File: src/rtl/cpu_pkg.sv
// Shared widths, FSM state and opcode class encodings, and opcode field constants.
// Purely declarative: no latency and no flow control.
package cpu_pkg;

    localparam int REG_WIDTH  = 8;
    localparam int ADDR_WIDTH = 16;

    typedef enum logic [2:0] {
        ST_IDLE,
        ST_RD_REQ,
        ST_RD_WAIT,
        ST_EXEC,
        ST_WRITE,
        ST_DONE
    } state_t;

    typedef enum logic [2:0] {
        CL_READ,
        CL_STORE,
        CL_IMM,
        CL_ACC,
        CL_RMW,
        CL_NOP
    } op_class_t;

    localparam logic [1:0] CC_G0 = 2'b00;
    localparam logic [1:0] CC_G1 = 2'b01;
    localparam logic [1:0] CC_G2 = 2'b10;
    localparam logic [1:0] CC_G3 = 2'b11;

    localparam logic [2:0] AAA_STORE   = 3'b100;
    localparam logic [2:0] AAA_LOAD    = 3'b101;
    localparam logic [2:0] BBB_IMM     = 3'b000;
    localparam logic [2:0] BBB_G1_IMM  = 3'b010;
    localparam logic [2:0] BBB_ACC     = 3'b010;

endpackage

File: src/rtl/op_classify.sv
// Combinational opcode classifier (cc/bbb/aaa fields to operand class).
// Zero latency, no flow control; earlier rules take priority over later ones.
module op_classify
    import cpu_pkg::*;
(
    input  logic [7:0] i_opcode,
    output op_class_t  o_class
);

    logic [1:0] w_cc;
    logic [2:0] w_bbb;
    logic [2:0] w_aaa;

    assign w_cc  = i_opcode[1:0];
    assign w_bbb = i_opcode[4:2];
    assign w_aaa = i_opcode[7:5];

    always_comb begin
        o_class = CL_READ;
        if (w_aaa == AAA_STORE && w_cc != CC_G3) begin
            o_class = CL_STORE;
        end else if ((w_cc == CC_G1 && w_bbb == BBB_G1_IMM) ||
                     (w_cc != CC_G1 && w_bbb == BBB_IMM && w_aaa[2])) begin
            o_class = CL_IMM;
        end else if (w_cc == CC_G2 && w_bbb == BBB_ACC) begin
            o_class = CL_ACC;
        end else if (w_cc == CC_G2 && w_aaa != AAA_STORE && w_aaa != AAA_LOAD) begin
            o_class = CL_RMW;
        end else if (w_cc == CC_G3 ||
                     (w_cc == CC_G0 && (w_aaa == 3'b000 || w_aaa == 3'b010 || w_aaa == 3'b011))) begin
            o_class = CL_NOP;
        end
    end

endmodule

File: src/rtl/operand_stage.sv
// Operand fetch/writeback sequencer between instruction fetcher, memory and execute unit.
// Latency from capture to done: 1..4 cycles plus execute wait; stalls in EXEC until result_valid.
module operand_stage
    import cpu_pkg::*;
#(
    parameter int REG_WIDTH  = cpu_pkg::REG_WIDTH,
    parameter int ADDR_WIDTH = cpu_pkg::ADDR_WIDTH
) (
    input  logic                  phi1,
    input  logic                  reset,
    input  logic                  instruction_ready,
    input  logic [7:0]            instruction_in,
    input  logic [ADDR_WIDTH-1:0] addr_in,
    input  logic [REG_WIDTH-1:0]  imm_in,
    input  logic [REG_WIDTH-1:0]  reg_a,
    input  logic [REG_WIDTH-1:0]  reg_x,
    input  logic [REG_WIDTH-1:0]  reg_y,
    input  logic [REG_WIDTH-1:0]  mem_rdata,
    input  logic [REG_WIDTH-1:0]  result_in,
    input  logic                  result_valid,
    output logic [ADDR_WIDTH-1:0] mem_addr,
    output logic [REG_WIDTH-1:0]  mem_wdata,
    output logic                  mem_rd,
    output logic                  mem_we,
    output logic                  op_valid,
    output logic [REG_WIDTH-1:0]  operand,
    output logic [7:0]            opcode_out,
    output logic                  instruction_done
);

    state_t                r_state;
    op_class_t             r_class;
    logic                  r_rdy_prev;
    logic                  r_rdy_low_seen;
    logic [7:0]            r_opcode;
    logic [ADDR_WIDTH-1:0] r_mem_addr;
    logic [REG_WIDTH-1:0]  r_mem_wdata;
    logic [REG_WIDTH-1:0]  r_operand;
    logic                  r_mem_rd;
    logic                  r_mem_we;
    logic                  r_op_valid;
    logic                  r_done;

    op_class_t             w_class;
    logic                  w_capture;
    logic [REG_WIDTH-1:0]  w_store_reg;

    op_classify u_classify (
        .i_opcode (instruction_in),
        .o_class  (w_class)
    );

    // A level already high when reset releases must drop once before it can capture.
    assign w_capture = instruction_ready && !r_rdy_prev && r_rdy_low_seen;

    always_comb begin
        w_store_reg = reg_y;
        if (instruction_in[1:0] == CC_G1) begin
            w_store_reg = reg_a;
        end else if (instruction_in[1:0] == CC_G2) begin
            w_store_reg = reg_x;
        end
    end

    always_ff @(posedge phi1 or posedge reset) begin
        if (reset) begin
            r_state        <= ST_IDLE;
            r_class        <= CL_READ;
            r_rdy_prev     <= 1'b0;
            r_rdy_low_seen <= 1'b0;
            r_opcode       <= '0;
            r_mem_addr     <= '0;
            r_mem_wdata    <= '0;
            r_operand      <= '0;
            r_mem_rd       <= 1'b0;
            r_mem_we       <= 1'b0;
            r_op_valid     <= 1'b0;
            r_done         <= 1'b0;
        end else begin
            r_rdy_prev <= instruction_ready;
            if (!instruction_ready) begin
                r_rdy_low_seen <= 1'b1;
            end
            r_mem_rd <= 1'b0;
            r_mem_we <= 1'b0;
            r_done   <= 1'b0;
            case (r_state)
                ST_IDLE: begin
                    if (w_capture) begin
                        r_opcode   <= instruction_in;
                        r_mem_addr <= addr_in;
                        r_class    <= w_class;
                        case (w_class)
                            CL_STORE: begin
                                r_state     <= ST_WRITE;
                                r_mem_we    <= 1'b1;
                                r_mem_wdata <= w_store_reg;
                            end
                            CL_READ, CL_RMW: begin
                                r_state  <= ST_RD_REQ;
                                r_mem_rd <= 1'b1;
                            end
                            CL_IMM: begin
                                r_state    <= ST_EXEC;
                                r_op_valid <= 1'b1;
                                r_operand  <= imm_in;
                            end
                            CL_ACC: begin
                                r_state    <= ST_EXEC;
                                r_op_valid <= 1'b1;
                                r_operand  <= reg_a;
                            end
                            default: begin
                                r_state <= ST_DONE;
                                r_done  <= 1'b1;
                            end
                        endcase
                    end
                end
                ST_RD_REQ: begin
                    r_state <= ST_RD_WAIT;
                end
                ST_RD_WAIT: begin
                    r_state    <= ST_EXEC;
                    r_operand  <= mem_rdata;
                    r_op_valid <= 1'b1;
                end
                ST_EXEC: begin
                    if (result_valid) begin
                        r_op_valid <= 1'b0;
                        if (r_class == CL_RMW) begin
                            r_state     <= ST_WRITE;
                            r_mem_we    <= 1'b1;
                            r_mem_wdata <= result_in;
                        end else begin
                            r_state <= ST_DONE;
                            r_done  <= 1'b1;
                        end
                    end
                end
                ST_WRITE: begin
                    r_state <= ST_DONE;
                    r_done  <= 1'b1;
                end
                ST_DONE: begin
                    r_state <= ST_IDLE;
                end
                default: begin
                    r_state    <= ST_IDLE;
                    r_op_valid <= 1'b0;
                end
            endcase
        end
    end

    assign mem_addr         = r_mem_addr;
    assign mem_wdata        = r_mem_wdata;
    assign mem_rd           = r_mem_rd;
    assign mem_we           = r_mem_we;
    assign op_valid         = r_op_valid;
    assign operand          = r_operand;
    assign opcode_out       = r_opcode;
    assign instruction_done = r_done;

endmodule

File: config.mk
export PLATFORM = asap7
export DESIGN_NAME = operand_stage
export DESIGN_NICKNAME = d
export VERILOG_FILES = /design/src/rtl/cpu_pkg.sv /design/src/rtl/op_classify.sv /design/src/rtl/operand_stage.sv
export SDC_FILE = /design/constraint.sdc
export NUM_CORES = 1
export LEC_CHECK = 0
export ABC_AREA = 1
export BUFFER_PORTS_ARGS = -buffer_cell BUFx2_ASAP7_75t_R
export CAP_MARGIN = 15
export CORE_ASPECT_RATIO = 2
export CORE_UTILIZATION = 30
export CORNER = WC
export CTS_CLUSTER_DIAMETER = 5
export CTS_CLUSTER_SIZE = 24
export DETAILED_ROUTE_END_ITERATION = 6
export SKIP_LAST_GASP = 1
export SLEW_MARGIN = 20
export SYNTH_ARGS = -nofsm -noshare
export SYNTH_HDL_FRONTEND = slang
export SYNTH_SLANG_ARGS = --single-unit
File: constraint.sdc
# times in ps, capacitances in fF
create_clock -name phi1 -period 450 [get_ports phi1]
set_input_delay 22.5 -clock phi1 [delete_from_list [all_inputs] [get_ports phi1]]
set_output_delay 22.5 -clock phi1 [all_outputs]
set_load 1 [all_outputs]
==> metrics.md, run 1 <==
| Metric | Value |
|---|---|
| Yosys warning total | 1 |
| Worst-Skew Late Latency | 87 ps |
| Critical path arrival | 495 ps |
| Gr ovfl total | 0 |
| Number of library cell types mapped by synthesis | 26 |
| Die Wd | 10.9 µm |
| Filler Cell Count | 849 |
| Yosys reg bits | 52 |
| Max IR drop VDD | 0.00245 V |
| Die Area | 216 µm² |
| Final hold violations | 0 |
| Final worst slack | 13.4 ps |
| Critical path capture point type | flip-flop |
| RSZ-0062 raised after global routing | yes |
| Num ports | 120 |
| DP Area | 61.9 µm² |
| Remaining antenna violation count | 0 |
| Worst-Margin Slew | 155 ps |
| Placed cells | 669 |
| HPWL after detailed placement | 994 µm |
| Final core utilization | 0.432 |
| Clk sinks | 52 |
| Vias in the first global route | 4142 |
| Most common cell in the netlist | INVx1 |
| Status | finished, final reports clean |
| Post-Syn Area per Cell | 0.129 µm² |
| Fin crit share | 0.970 |
| Final wirelength | 1230 µm |
| Avg WL per Cell | 1.67 µm |
| First-pass GRT wire length | 1920 µm |
| Final Non-Filler Cells | 737 |
| CORE AREA | 155 µm² |
| Row cnt | 65 |
| Post-synth top cells | INVx1, DFFASRHQNx1, OAI21x1 |
| ANT cells | 0 |
| Worst EP required | 509 ps |
| Max clock buf depth | 2 |
| Max-Cap Viols | 0 |
| Die Ht | 19.8 µm |
| Worst hold path type | input pin to flip-flop |
| DR vias/cell | 5.42 |
| Synth-to-layout area growth | 41.5% |
| Number of buffers added on ports | 119 |
| Crit Path Class | flip-flop to flip-flop |
| CTS tree | done |
| Crit path launch type | flip-flop |
| Ys flop type | DFFASRHQNx1 |
| Worst rel slew slack | 0.517 |
| Leakage power | 619 nW |
| Cells after Synth | 367 |
| Register area share after synthesis | 0.415 |
| Max Clk Rate | 2290 MHz |
| H-tree depth | 2 |
| Global placer's final weighted congestion | 0.553 |
| Largest stage delay on the critical path | 132 ps |
| Clock root cell | BUFx4 |
| Synth top area share | 0.415 |
| Final Net Count | 682 |
| Crit-path max FO | 12 |
| Routed vias | 3992 |
| PwrDens | 8820 mW/mm² |
| Finish-stage setup viols | 0 |
| Iter 0 DRT Violations | 62 |
| Initial Utilization | 0.306 |
| Synthesized area | 47.5 µm² |
| Final Critical Period | 437 ps |
| Share of layout cells above drive strength 1 | 0.384 |
| Crit path cell chain | NAND2x2, NOR2x2, BUFx3, AND2x2, BUFx2, NAND2x1, OA21x2 |
| Post-Place Setup Slack | 14.0 ps |
| Reg clk slew, reported paths | 44 ps |
| Dominant cell type by area after synthesis | DFFASRHQNx1 |
| First-pass DRT Iterations | 3 |
| Largest net degree at the start of global routing | 33 |
| Final slew viol count | 0 |
| Synth top area cells | DFFASRHQNx1, OAI21x1, INVx1 |
| Asr flop ratio synth | 1.00 |
| DRC viols | 0 |
| Setup Skew | 6.92 ps |
| Post-route cell area | 67.2 µm² |
| Total CTS buffers | 5 |
| Slowest CP cell | DFFASRHQNx1 |
| GRT Total Usage | 0.0703 |
==> registers in the layout (all words and copies together) (netlist names) <==
name,count
mem_addr,16
r_state,3
operand,8
op_valid,1
mem_we,1
mem_wdata,8
r_rdy_prev,1
instruction_done,1
r_class,3
opcode_out,8
mem_rd,1
r_rdy_low_seen,1
==> logic make-up (layout without fill, tap and decap cells) <==
group                  count (synthesis)  count (layout)  synth area share
DFF                                   52              52             0.415
and+or+nand+nor                      118             118             0.238
buffers and inverters                 92             281             0.107
AOI/OAI and AO/OA                    104             104             0.239
other                                  1              52          0.000921
==> final timing paths <==
check	from	to	slack, ps	cells past startpoint
hold / removal	addr_in[3]	mem_addr[3]	4	4
setup / recovery	r_state[0]	r_class[1]	13	7
setup reg to reg	r_state[0]	r_class[1]	13	7
max in group asynchronous	reset	mem_addr[5]	290	5
hold reg to reg	r_rdy_low_seen	r_rdy_low_seen	77	1
min in group asynchronous	reset	mem_addr[0]	11	4
==> metal layers <==
layer	track usage	vias up	wire length, µm
M6	0	0	0
M1	-	1595	-
M3	0.171	193	706
M2	0.119	2137	388
M5	0.0316	0	69
M4	0.0147	67	65
M7	0	-	0
==> report_power, final <==
group / switching, mW / internal (mW)
clock: 0.0334 / 0.0250
sequential: 0.0223 / 0.174
combinational: 0.188 / 0.149
total: 0.244 / 0.348
==> timing repair <==
action,4_1_cts,5_1_grt
setup buffers,0,1
gates resized for setup,0,3
setup endpoints to repair,0,38
endpoints found under the hold margin,64,5
hold buffers,54,5
==> metrics by stage <==
stage / setup TNS [ps] / power [mW] / hold WS (ps)
CTS: 0 / 0.595 / 0.815
global placement: 0 / 0.523 / 37.0
global route: -2.49 / 0.621 / 0.220
floorplan: 0 / 0.445 / 3.64
finish: 0 / 0.593 / 4.35
detailed placement: 0 / 0.528 / 37.7
==> cell type report <==
class	count	area (µm²)	share of cell area
tie	52	2.27	0.0339
sequential	52	19.7	0.293
inverter	76	3.38	0.0503
multi-input combinational	222	22.7	0.337
timing repair buffer	197	14.5	0.216
tap	130	3.79	0.0564
clock buffer	8	0.831	0.0124
==> critical path: cells and delay by family, from the launching register on <==
kind	cells	cell delay [ps]
DFF	1	132
buffers and inverters	2	90
and+or+nand+nor	4	147
AOI/OAI and AO/OA	1	38
==> layout by cell type (no fill, tap or decap), types with 10 or more instances in the layout <==
master,n
INVx1,72
OAI21x1,40
NOR2x1,23
AND2x2,10
TIEHIx1,52
BUFx2,193
DFFASRHQNx1,52
AOI21x1,13
AND3x1,26
NAND2x1,37
AO21x1,35
No activity file was read; power rests on OpenSTA's default activity.
==> run 2: changes to the inputs <==
Settings changed: SETUP_SLACK_MARGIN set to 15.0.
==> run 2 against run 1 <==
Net effect: non-clock buffer count decreased by 1; fmax up 4.6%; register-to-register slack gained 19 ps; clock-buffer cell count unchanged; setup slack improved by 19 ps; power is 0.62% higher; routed wire length fell by 2.0%; critical endpoint is now mem_wdata[1]; largest cell class unchanged; highest routed layer unchanged.
==> metrics.md, run 2 (synthesis gave the netlist of run 1 again) <==
| Metric | Value |
|---|---|
| Status | finished, final reports clean (unchanged) |
| CTS tree | done (unchanged) |
| Crit path launch type | flip-flop (unchanged) |
| Die Ht | 19.8 µm (unchanged) |
| Final core utilization | 0.431 (was 0.432) |
| ANT cells | 0 (unchanged) |
| Largest stage delay on the critical path | 121 ps (was 132 ps) |
| Crit-path max FO | 17 (was 12) |
| Final Net Count | 681 (was 682) |
| Sw Pwr | 0.242 mW (was 0.244 mW) |
| Routed vias | 3974 (was 3992) |
| DR WL M3 | 679 µm (was 706 µm) |
| HPWL after detailed placement | 959 µm (was 994 µm) |
| Max IR drop VDD | 0.00219 V (was 0.00245 V) |
| Final hold violations | 0 (unchanged) |
| Clk sinks | 52 (unchanged) |
| Remaining antenna violation count | 0 (unchanged) |
| Synth-to-layout area growth | 41.2% (was 41.5%) |
| RSZ-0062 raised after global routing | no (was yes) |
| Reg clk slew, reported paths | 45 ps (was 44 ps) |
| Slowest CP cell | DFFASRHQNx1 (unchanged) |
| Die Wd | 10.9 µm (unchanged) |
| Worst-Skew Late Latency | 85 ps (was 87 ps) |
| Num ports | 120 (unchanged) |
| Setup TNS | 0 ps (unchanged) |
| First-pass GRT wire length | 1870 µm (was 1920 µm) |
| CORE AREA | 155 µm² (unchanged) |
| Worst hold path type | input pin to flip-flop (unchanged) |
| Iter 0 DRT Violations | 49 (was 62) |
| DRC viols | 0 (unchanged) |
| Filler Cell Count | 864 (was 849) |
| Max-Cap Viols | 0 (unchanged) |
| Global placer's final weighted congestion | 0.549 (was 0.553) |
| Die Area | 216 µm² (unchanged) |
| Fin crit share | 0.928 (was 0.970) |
| Critical path capture point type | flip-flop (unchanged) |
| H-tree depth | 2 (unchanged) |
| CP delay by family, top | simple AND/OR/NAND/NOR gates (unchanged) |
| Setup Skew | 6.25 ps (was 6.92 ps) |
| Final hold slack | 2.71 ps (was 4.35 ps) |
| Logic pwr share | 0.575 (was 0.570) |
| Gr ovfl total | 0 (unchanged) |
| Row cnt | 65 (unchanged) |
| PwrDens | 8890 mW/mm² (was 8820 mW/mm²) |
| Highest routed layer | M5 (unchanged) |
| Part of the power in the clock network | 0.098 (was 0.099) |
| Avg WL per Cell | 1.64 µm (was 1.67 µm) |
| DRT M2 WL | 398 µm (was 388 µm) |
| Max Clk Rate | 2400 MHz (was 2290 MHz) |
| Clock root cell | BUFx4 (unchanged) |
| Switching share of total power | 0.406 (was 0.411) |
| Sequential Power Share | 0.327 (was 0.331) |
| Max FFs per register | 16 (unchanged) |
| Initial Utilization | 0.306 (unchanged) |
| DR vias/cell | 5.40 (was 5.42) |
| Final wirelength | 1210 µm (was 1230 µm) |
| GRT Total Usage | 0.0677 (was 0.0703) |
| Max clock buf depth | 2 (unchanged) |
| Final slew viol count | 0 (unchanged) |
| Leakage power | 620 nW (was 619 nW) |
| Final worst slack | 32.6 ps (was 13.4 ps) |
| First-pass DRT Iterations | 3 (unchanged) |
| CP Buf/Inv Count | 1 (was 2) |
| Finish-stage setup viols | 0 (unchanged) |
| M4 wire len | 70 µm (was 65 µm) |
| Largest net degree at the start of global routing | 48 (was 33) |
| Number of buffers added on ports | 119 (unchanged) |
| Share of layout cells above drive strength 1 | 0.383 (was 0.384) |
| Crit Path Class | flip-flop to flip-flop (unchanged) |
| Critical path arrival | 471 ps (was 495 ps) |
| Total CTS buffers | 5 (unchanged) |
| Worst rel slew slack | 0.312 (was 0.517) |
| Most common cell after layout, fill and taps aside | BUFx2 (unchanged) |
| Int Pwr | 0.353 mW (was 0.348 mW) |
| Final Critical Period | 417 ps (was 437 ps) |
| Most frequent cells in the layout | BUFx2, INVx1, DFFASRHQNx1, TIEHIx1, OAI21x1 (unchanged) |
| Post-Place Setup Slack | 26.2 ps (was 14.0 ps) |
| Worst-Margin Slew | 220 ps (was 155 ps) |
| Vias in the first global route | 4018 (was 4142) |
| Crit path cell chain | NAND2x2, NOR2x2, NAND2x2, NAND2x1, AOI211x1, BUFx6f, NAND2x1, OAI21x1 (was NAND2x2, NOR2x2, BUFx3, AND2x2, BUFx2, NAND2x1, OA21x2) |
| Worst EP required | 504 ps (was 509 ps) |
==> run 2: cell types whose count changed in the layout (fill, tap and decap cells not counted), sizes merged <==
| cell | delta |
|---|---|
| BUF | -1 |
==> run 2: per-stage QoR <==
stage,instances,area (µm²),power [mW]
detailed placement,668,61.8,0.529
global route,736,67.1,0.623
global placement,668,61.8,0.525
finish,736,67.1,0.596
CTS,728,66.5,0.593
floorplan,418,49.8,0.448
==> run 2: worst min-delay path, delay by kind of cell <==
family / cells / cell delay, ps
buffers and inverters: 2 / 41
and+or+nand+nor: 1 / 23
AOI/OAI and AO/OA: 2 / 30
==> run 2: what timing repair did <==
action	CTS	global route
endpoints found under the hold margin	90	0
setup endpoints to repair	0	21
hold buffers	52	0
gates resized for setup	0	1
setup buffers	0	8
==> run 2: layout make-up <==
type,count,area (µm²),share of cell area
tap,130,3.79,0.0565
inverter,76,3.40,0.0507
multi-input combinational,222,22.7,0.338
clock buffer,8,0.831,0.0124
tie,52,2.27,0.0339
sequential,52,19.7,0.294
timing repair buffer,196,14.4,0.215
==> run 2: worst paths after layout <==
check	from	endpoint	slack [ps]	depth (start not counted)
worst min register to register	r_rdy_low_seen	r_rdy_low_seen	77	1
worst min-delay path	reg_a[6]	operand[6]	3	5
max in group asynchronous	reset	mem_addr[13]	306	4
worst max-delay path	r_state[0]	mem_wdata[1]	33	8
worst max register to register	r_state[0]	mem_wdata[1]	33	8
min in group asynchronous	reset	mem_addr[0]	8	3
==> run 2: layer usage <==
metal / track usage / vias to the layer above
M7: 0 / -
M6: 0 / 0
M5: 0.0234 / 0
M4: 0.0141 / 70
M3: 0.165 / 201
M2: 0.120 / 2110
M1: - / 1593
==> run 2: power groups by stage <==
stage | Combinational [mW] | Clock (mW) | Sequential (mW)
after floorplan | 0.250 | 0 | 0.199
after global placement | 0.327 | 0 | 0.199
after detailed placement | 0.329 | 0 | 0.199
after CTS | 0.338 | 0.0594 | 0.196
after global routing | 0.363 | 0.0622 | 0.198
final | 0.343 | 0.0582 | 0.195
==> run 3: changes to the inputs <==
Settings changed: CORE_ASPECT_RATIO 2 to 0.7, CORE_UTILIZATION 30 to 45, PLACE_DENSITY set to 0.75.
==> run 3 against run 2 <==
Net effect: register-to-register slack hardly changed; fmax is 0.34% lower; clock skew is 0.39 ps lower; sequential power hardly changed; clock power is 6.2% lower; clock-buffer cell count is 2 lower; via count is 3.5% higher; first-iteration DRC count is 59% higher; global-route usage is 2.5 points higher; routed wire length is 6.4% lower; critical path type unchanged; largest power group unchanged.
==> metrics.md, run 3 (synthesis gave the netlist of run 1 again) <==
| Metric | Value |
|---|---|
| CTS resizes | 0 (unchanged) |
| Most common cell after layout, fill and taps aside | BUFx2 (unchanged) |
| Die Area | 151 µm² (was 216 µm²) |
| Largest net degree at the start of global routing | 31 (was 48) |
| PwrDens | 9040 mW/mm² (was 8890 mW/mm²) |
| Crit path cell chain | NAND2x2, NOR2x2, NAND2x2, NAND2x1, AOI211x1, BUFx6f, NAND2x1, OAI21x1 (unchanged) |
| DRC viols | 0 (unchanged) |
| Share of layout cells above drive strength 1 | 0.376 (was 0.383) |
| Max FFs per register | 16 (unchanged) |
| Global placer's final weighted congestion | 0.577 (was 0.549) |
| Max-Cap Viols | 0 (unchanged) |
| Final wirelength | 1130 µm (was 1210 µm) |
| First-pass DRT Iterations | 3 (unchanged) |
| Vias in the first global route | 3991 (was 4018) |
| Worst EP required | 507 ps (was 504 ps) |
| Final Non-Filler Cells | 663 (was 736) |
| Max IR drop VDD | 0.00221 V (was 0.00219 V) |
| Avg WL per Cell | 1.70 µm (was 1.64 µm) |
| First-pass GRT wire length | 1840 µm (was 1870 µm) |
| RSZ-0062 raised after global routing | no (unchanged) |
| Row cnt | 31 (was 65) |
| Clk sinks | 52 (unchanged) |
| DR vias/cell | 6.20 (was 5.40) |
| Die Ht | 10.6 µm (was 19.8 µm) |
| Fin crit share | 0.931 (was 0.928) |
| Num ports | 120 (unchanged) |
| Setup TNS | 0 ps (unchanged) |
| Final slew viol count | 0 (unchanged) |
| Worst hold path type | input pin to async pin (was input pin to flip-flop) |
| Final Critical Period | 419 ps (was 417 ps) |
| Finish-stage setup viols | 0 (unchanged) |
| CORE AREA | 102 µm² (was 155 µm²) |
| Total CTS buffers | 5 (unchanged) |
| Initial Utilization | 0.465 (was 0.306) |
| Overall Power | 0.585 mW (was 0.596 mW) |
| Most frequent cells in the layout | BUFx2, INVx1, DFFASRHQNx1, TIEHIx1, OAI21x1 (unchanged) |
| Final Net Count | 676 (was 681) |
| Iter 0 DRT Violations | 78 (was 49) |
| Remaining antenna violation count | 0 (unchanged) |
| Critical path capture point type | flip-flop (unchanged) |
| Reg clk slew, reported paths | 44 ps (was 45 ps) |
| Crit-path max FO | 17 (unchanged) |
| Max Clk Rate | 2390 MHz (was 2400 MHz) |
| Worst-Margin Slew | 203 ps (was 220 ps) |
| Status | finished, final reports clean (unchanged) |
| HPWL after detailed placement | 843 µm (was 959 µm) |
| CTS tree | done (unchanged) |
| Post-route cell area | 64.6 µm² (was 67.1 µm²) |
| Routed vias | 4113 (was 3974) |
| Die Wd | 14.3 µm (was 10.9 µm) |
| GRT Total Usage | 0.0925 (was 0.0677) |
| Placed cells | 598 (was 668) |
| Final hold violations | 0 (unchanged) |
| Clock root cell | BUFx4 (unchanged) |
| Crit Path Class | flip-flop to flip-flop (unchanged) |
| Largest stage delay on the critical path | 121 ps (about the same) |
| Worst rel slew slack | 0.365 (was 0.312) |
| Leakage power | 609 nW (was 620 nW) |
| Slowest CP cell | DFFASRHQNx1 (unchanged) |
| H-tree depth | 2 (unchanged) |
| Critical path arrival | 475 ps (was 471 ps) |
| Number of buffers added on ports | 119 (unchanged) |
| DP Area | 59.7 µm² (was 61.8 µm²) |
| Crit path launch type | flip-flop (unchanged) |
| Worst-Skew Late Latency | 86 ps (was 85 ps) |
| Setup Skew | 5.86 ps (was 6.25 ps) |
| Max clock buf depth | 2 (unchanged) |
| Synth-to-layout area growth | 36.1% (was 41.2%) |
| ANT cells | 0 (unchanged) |
| Final core utilization | 0.633 (was 0.431) |
| Gr ovfl total | 0 (unchanged) |
[run 3: cell count changes in the layout (fill, tap and decap cells not counted)]
cell   change
BUFx2      -6
BUFx3      -1
BUFx5      +1
BUFx8      -1
INVx1      +1
INVx3      -1
INVx4      +1
INVx5      +1
[run 3: layer usage]
metal	GRT usage	wire, µm	vias to the layer above
M5	0.0323	65	0
M2	0.210	437	2174
M6	0	0	0
M4	0.0293	102	84
M3	0.181	522	271
M7	0	0	-
M1	-	-	1584
[run 3: cell type report]
type | count | area, µm²
Timing Repair Buffer | 191 | 14.1
Tap cell | 62 | 1.81
Sequential cell | 52 | 19.7
Multi-Input combinational cell | 222 | 22.7
Clock inverter | 2 | 0.190
Fill cell | 556 | 37.5
Clock buffer | 6 | 0.583
Tie cell | 52 | 2.27
Inverter | 76 | 3.37
[run 3: worst paths after layout]
kind                       slack (ps)        endpoint           start  cells after the start
min in group phi1                   3     mem_addr[1]      addr_in[1]                      4
setup / recovery                   31    mem_wdata[4]      r_state[0]                      8
max in group asynchronous         291      r_rdy_prev           reset                      4
hold reg to reg                    76  r_rdy_low_seen  r_rdy_low_seen                      1
hold / removal                      3    mem_wdata[4]           reset                      3
setup reg to reg                   31    mem_wdata[4]      r_state[0]                      8
[run 3: timing repair]
| item | in CTS | in global routing |
|---|---|---|
| setup buffers | 0 | 2 |
| endpoints found under the hold margin | 73 | 2 |
| hold buffers | 53 | 2 |
| endpoints found under the setup margin | 0 | 10 |
[run 3: power by group]
group	internal (mW)	total (mW)	switching, mW	leakage [nW]
clock	0.0196	0.0546	0.0350	12.4
sequential	0.174	0.196	0.0218	120
combinational	0.148	0.334	0.186	477
[run 3: critical path: cells and delay by family, from the launching register on]
| kind | cells | cell delay [ps] |
|---|---|---|
| and+or+nand+nor | 5 | 166 |
| DFF | 1 | 121 |
| AOI/OAI and AO/OA | 2 | 49 |
| buffers and inverters | 1 | 49 |
[run 3: through the flow]
| step | setup slack, ps | hold slack (ps) |
|---|---|---|
| 6_report | 31.2 | 3.28 |
| 5_1_grt | 12.6 | 0.0955 |
| 4_1_cts | 30.7 | 1.00 |
| 3_5_place_dp | 28.6 | 37.6 |
| 3_3_place_gp | 37.7 | 37.1 |
| 2_1_floorplan | 0.681 | 3.64 |
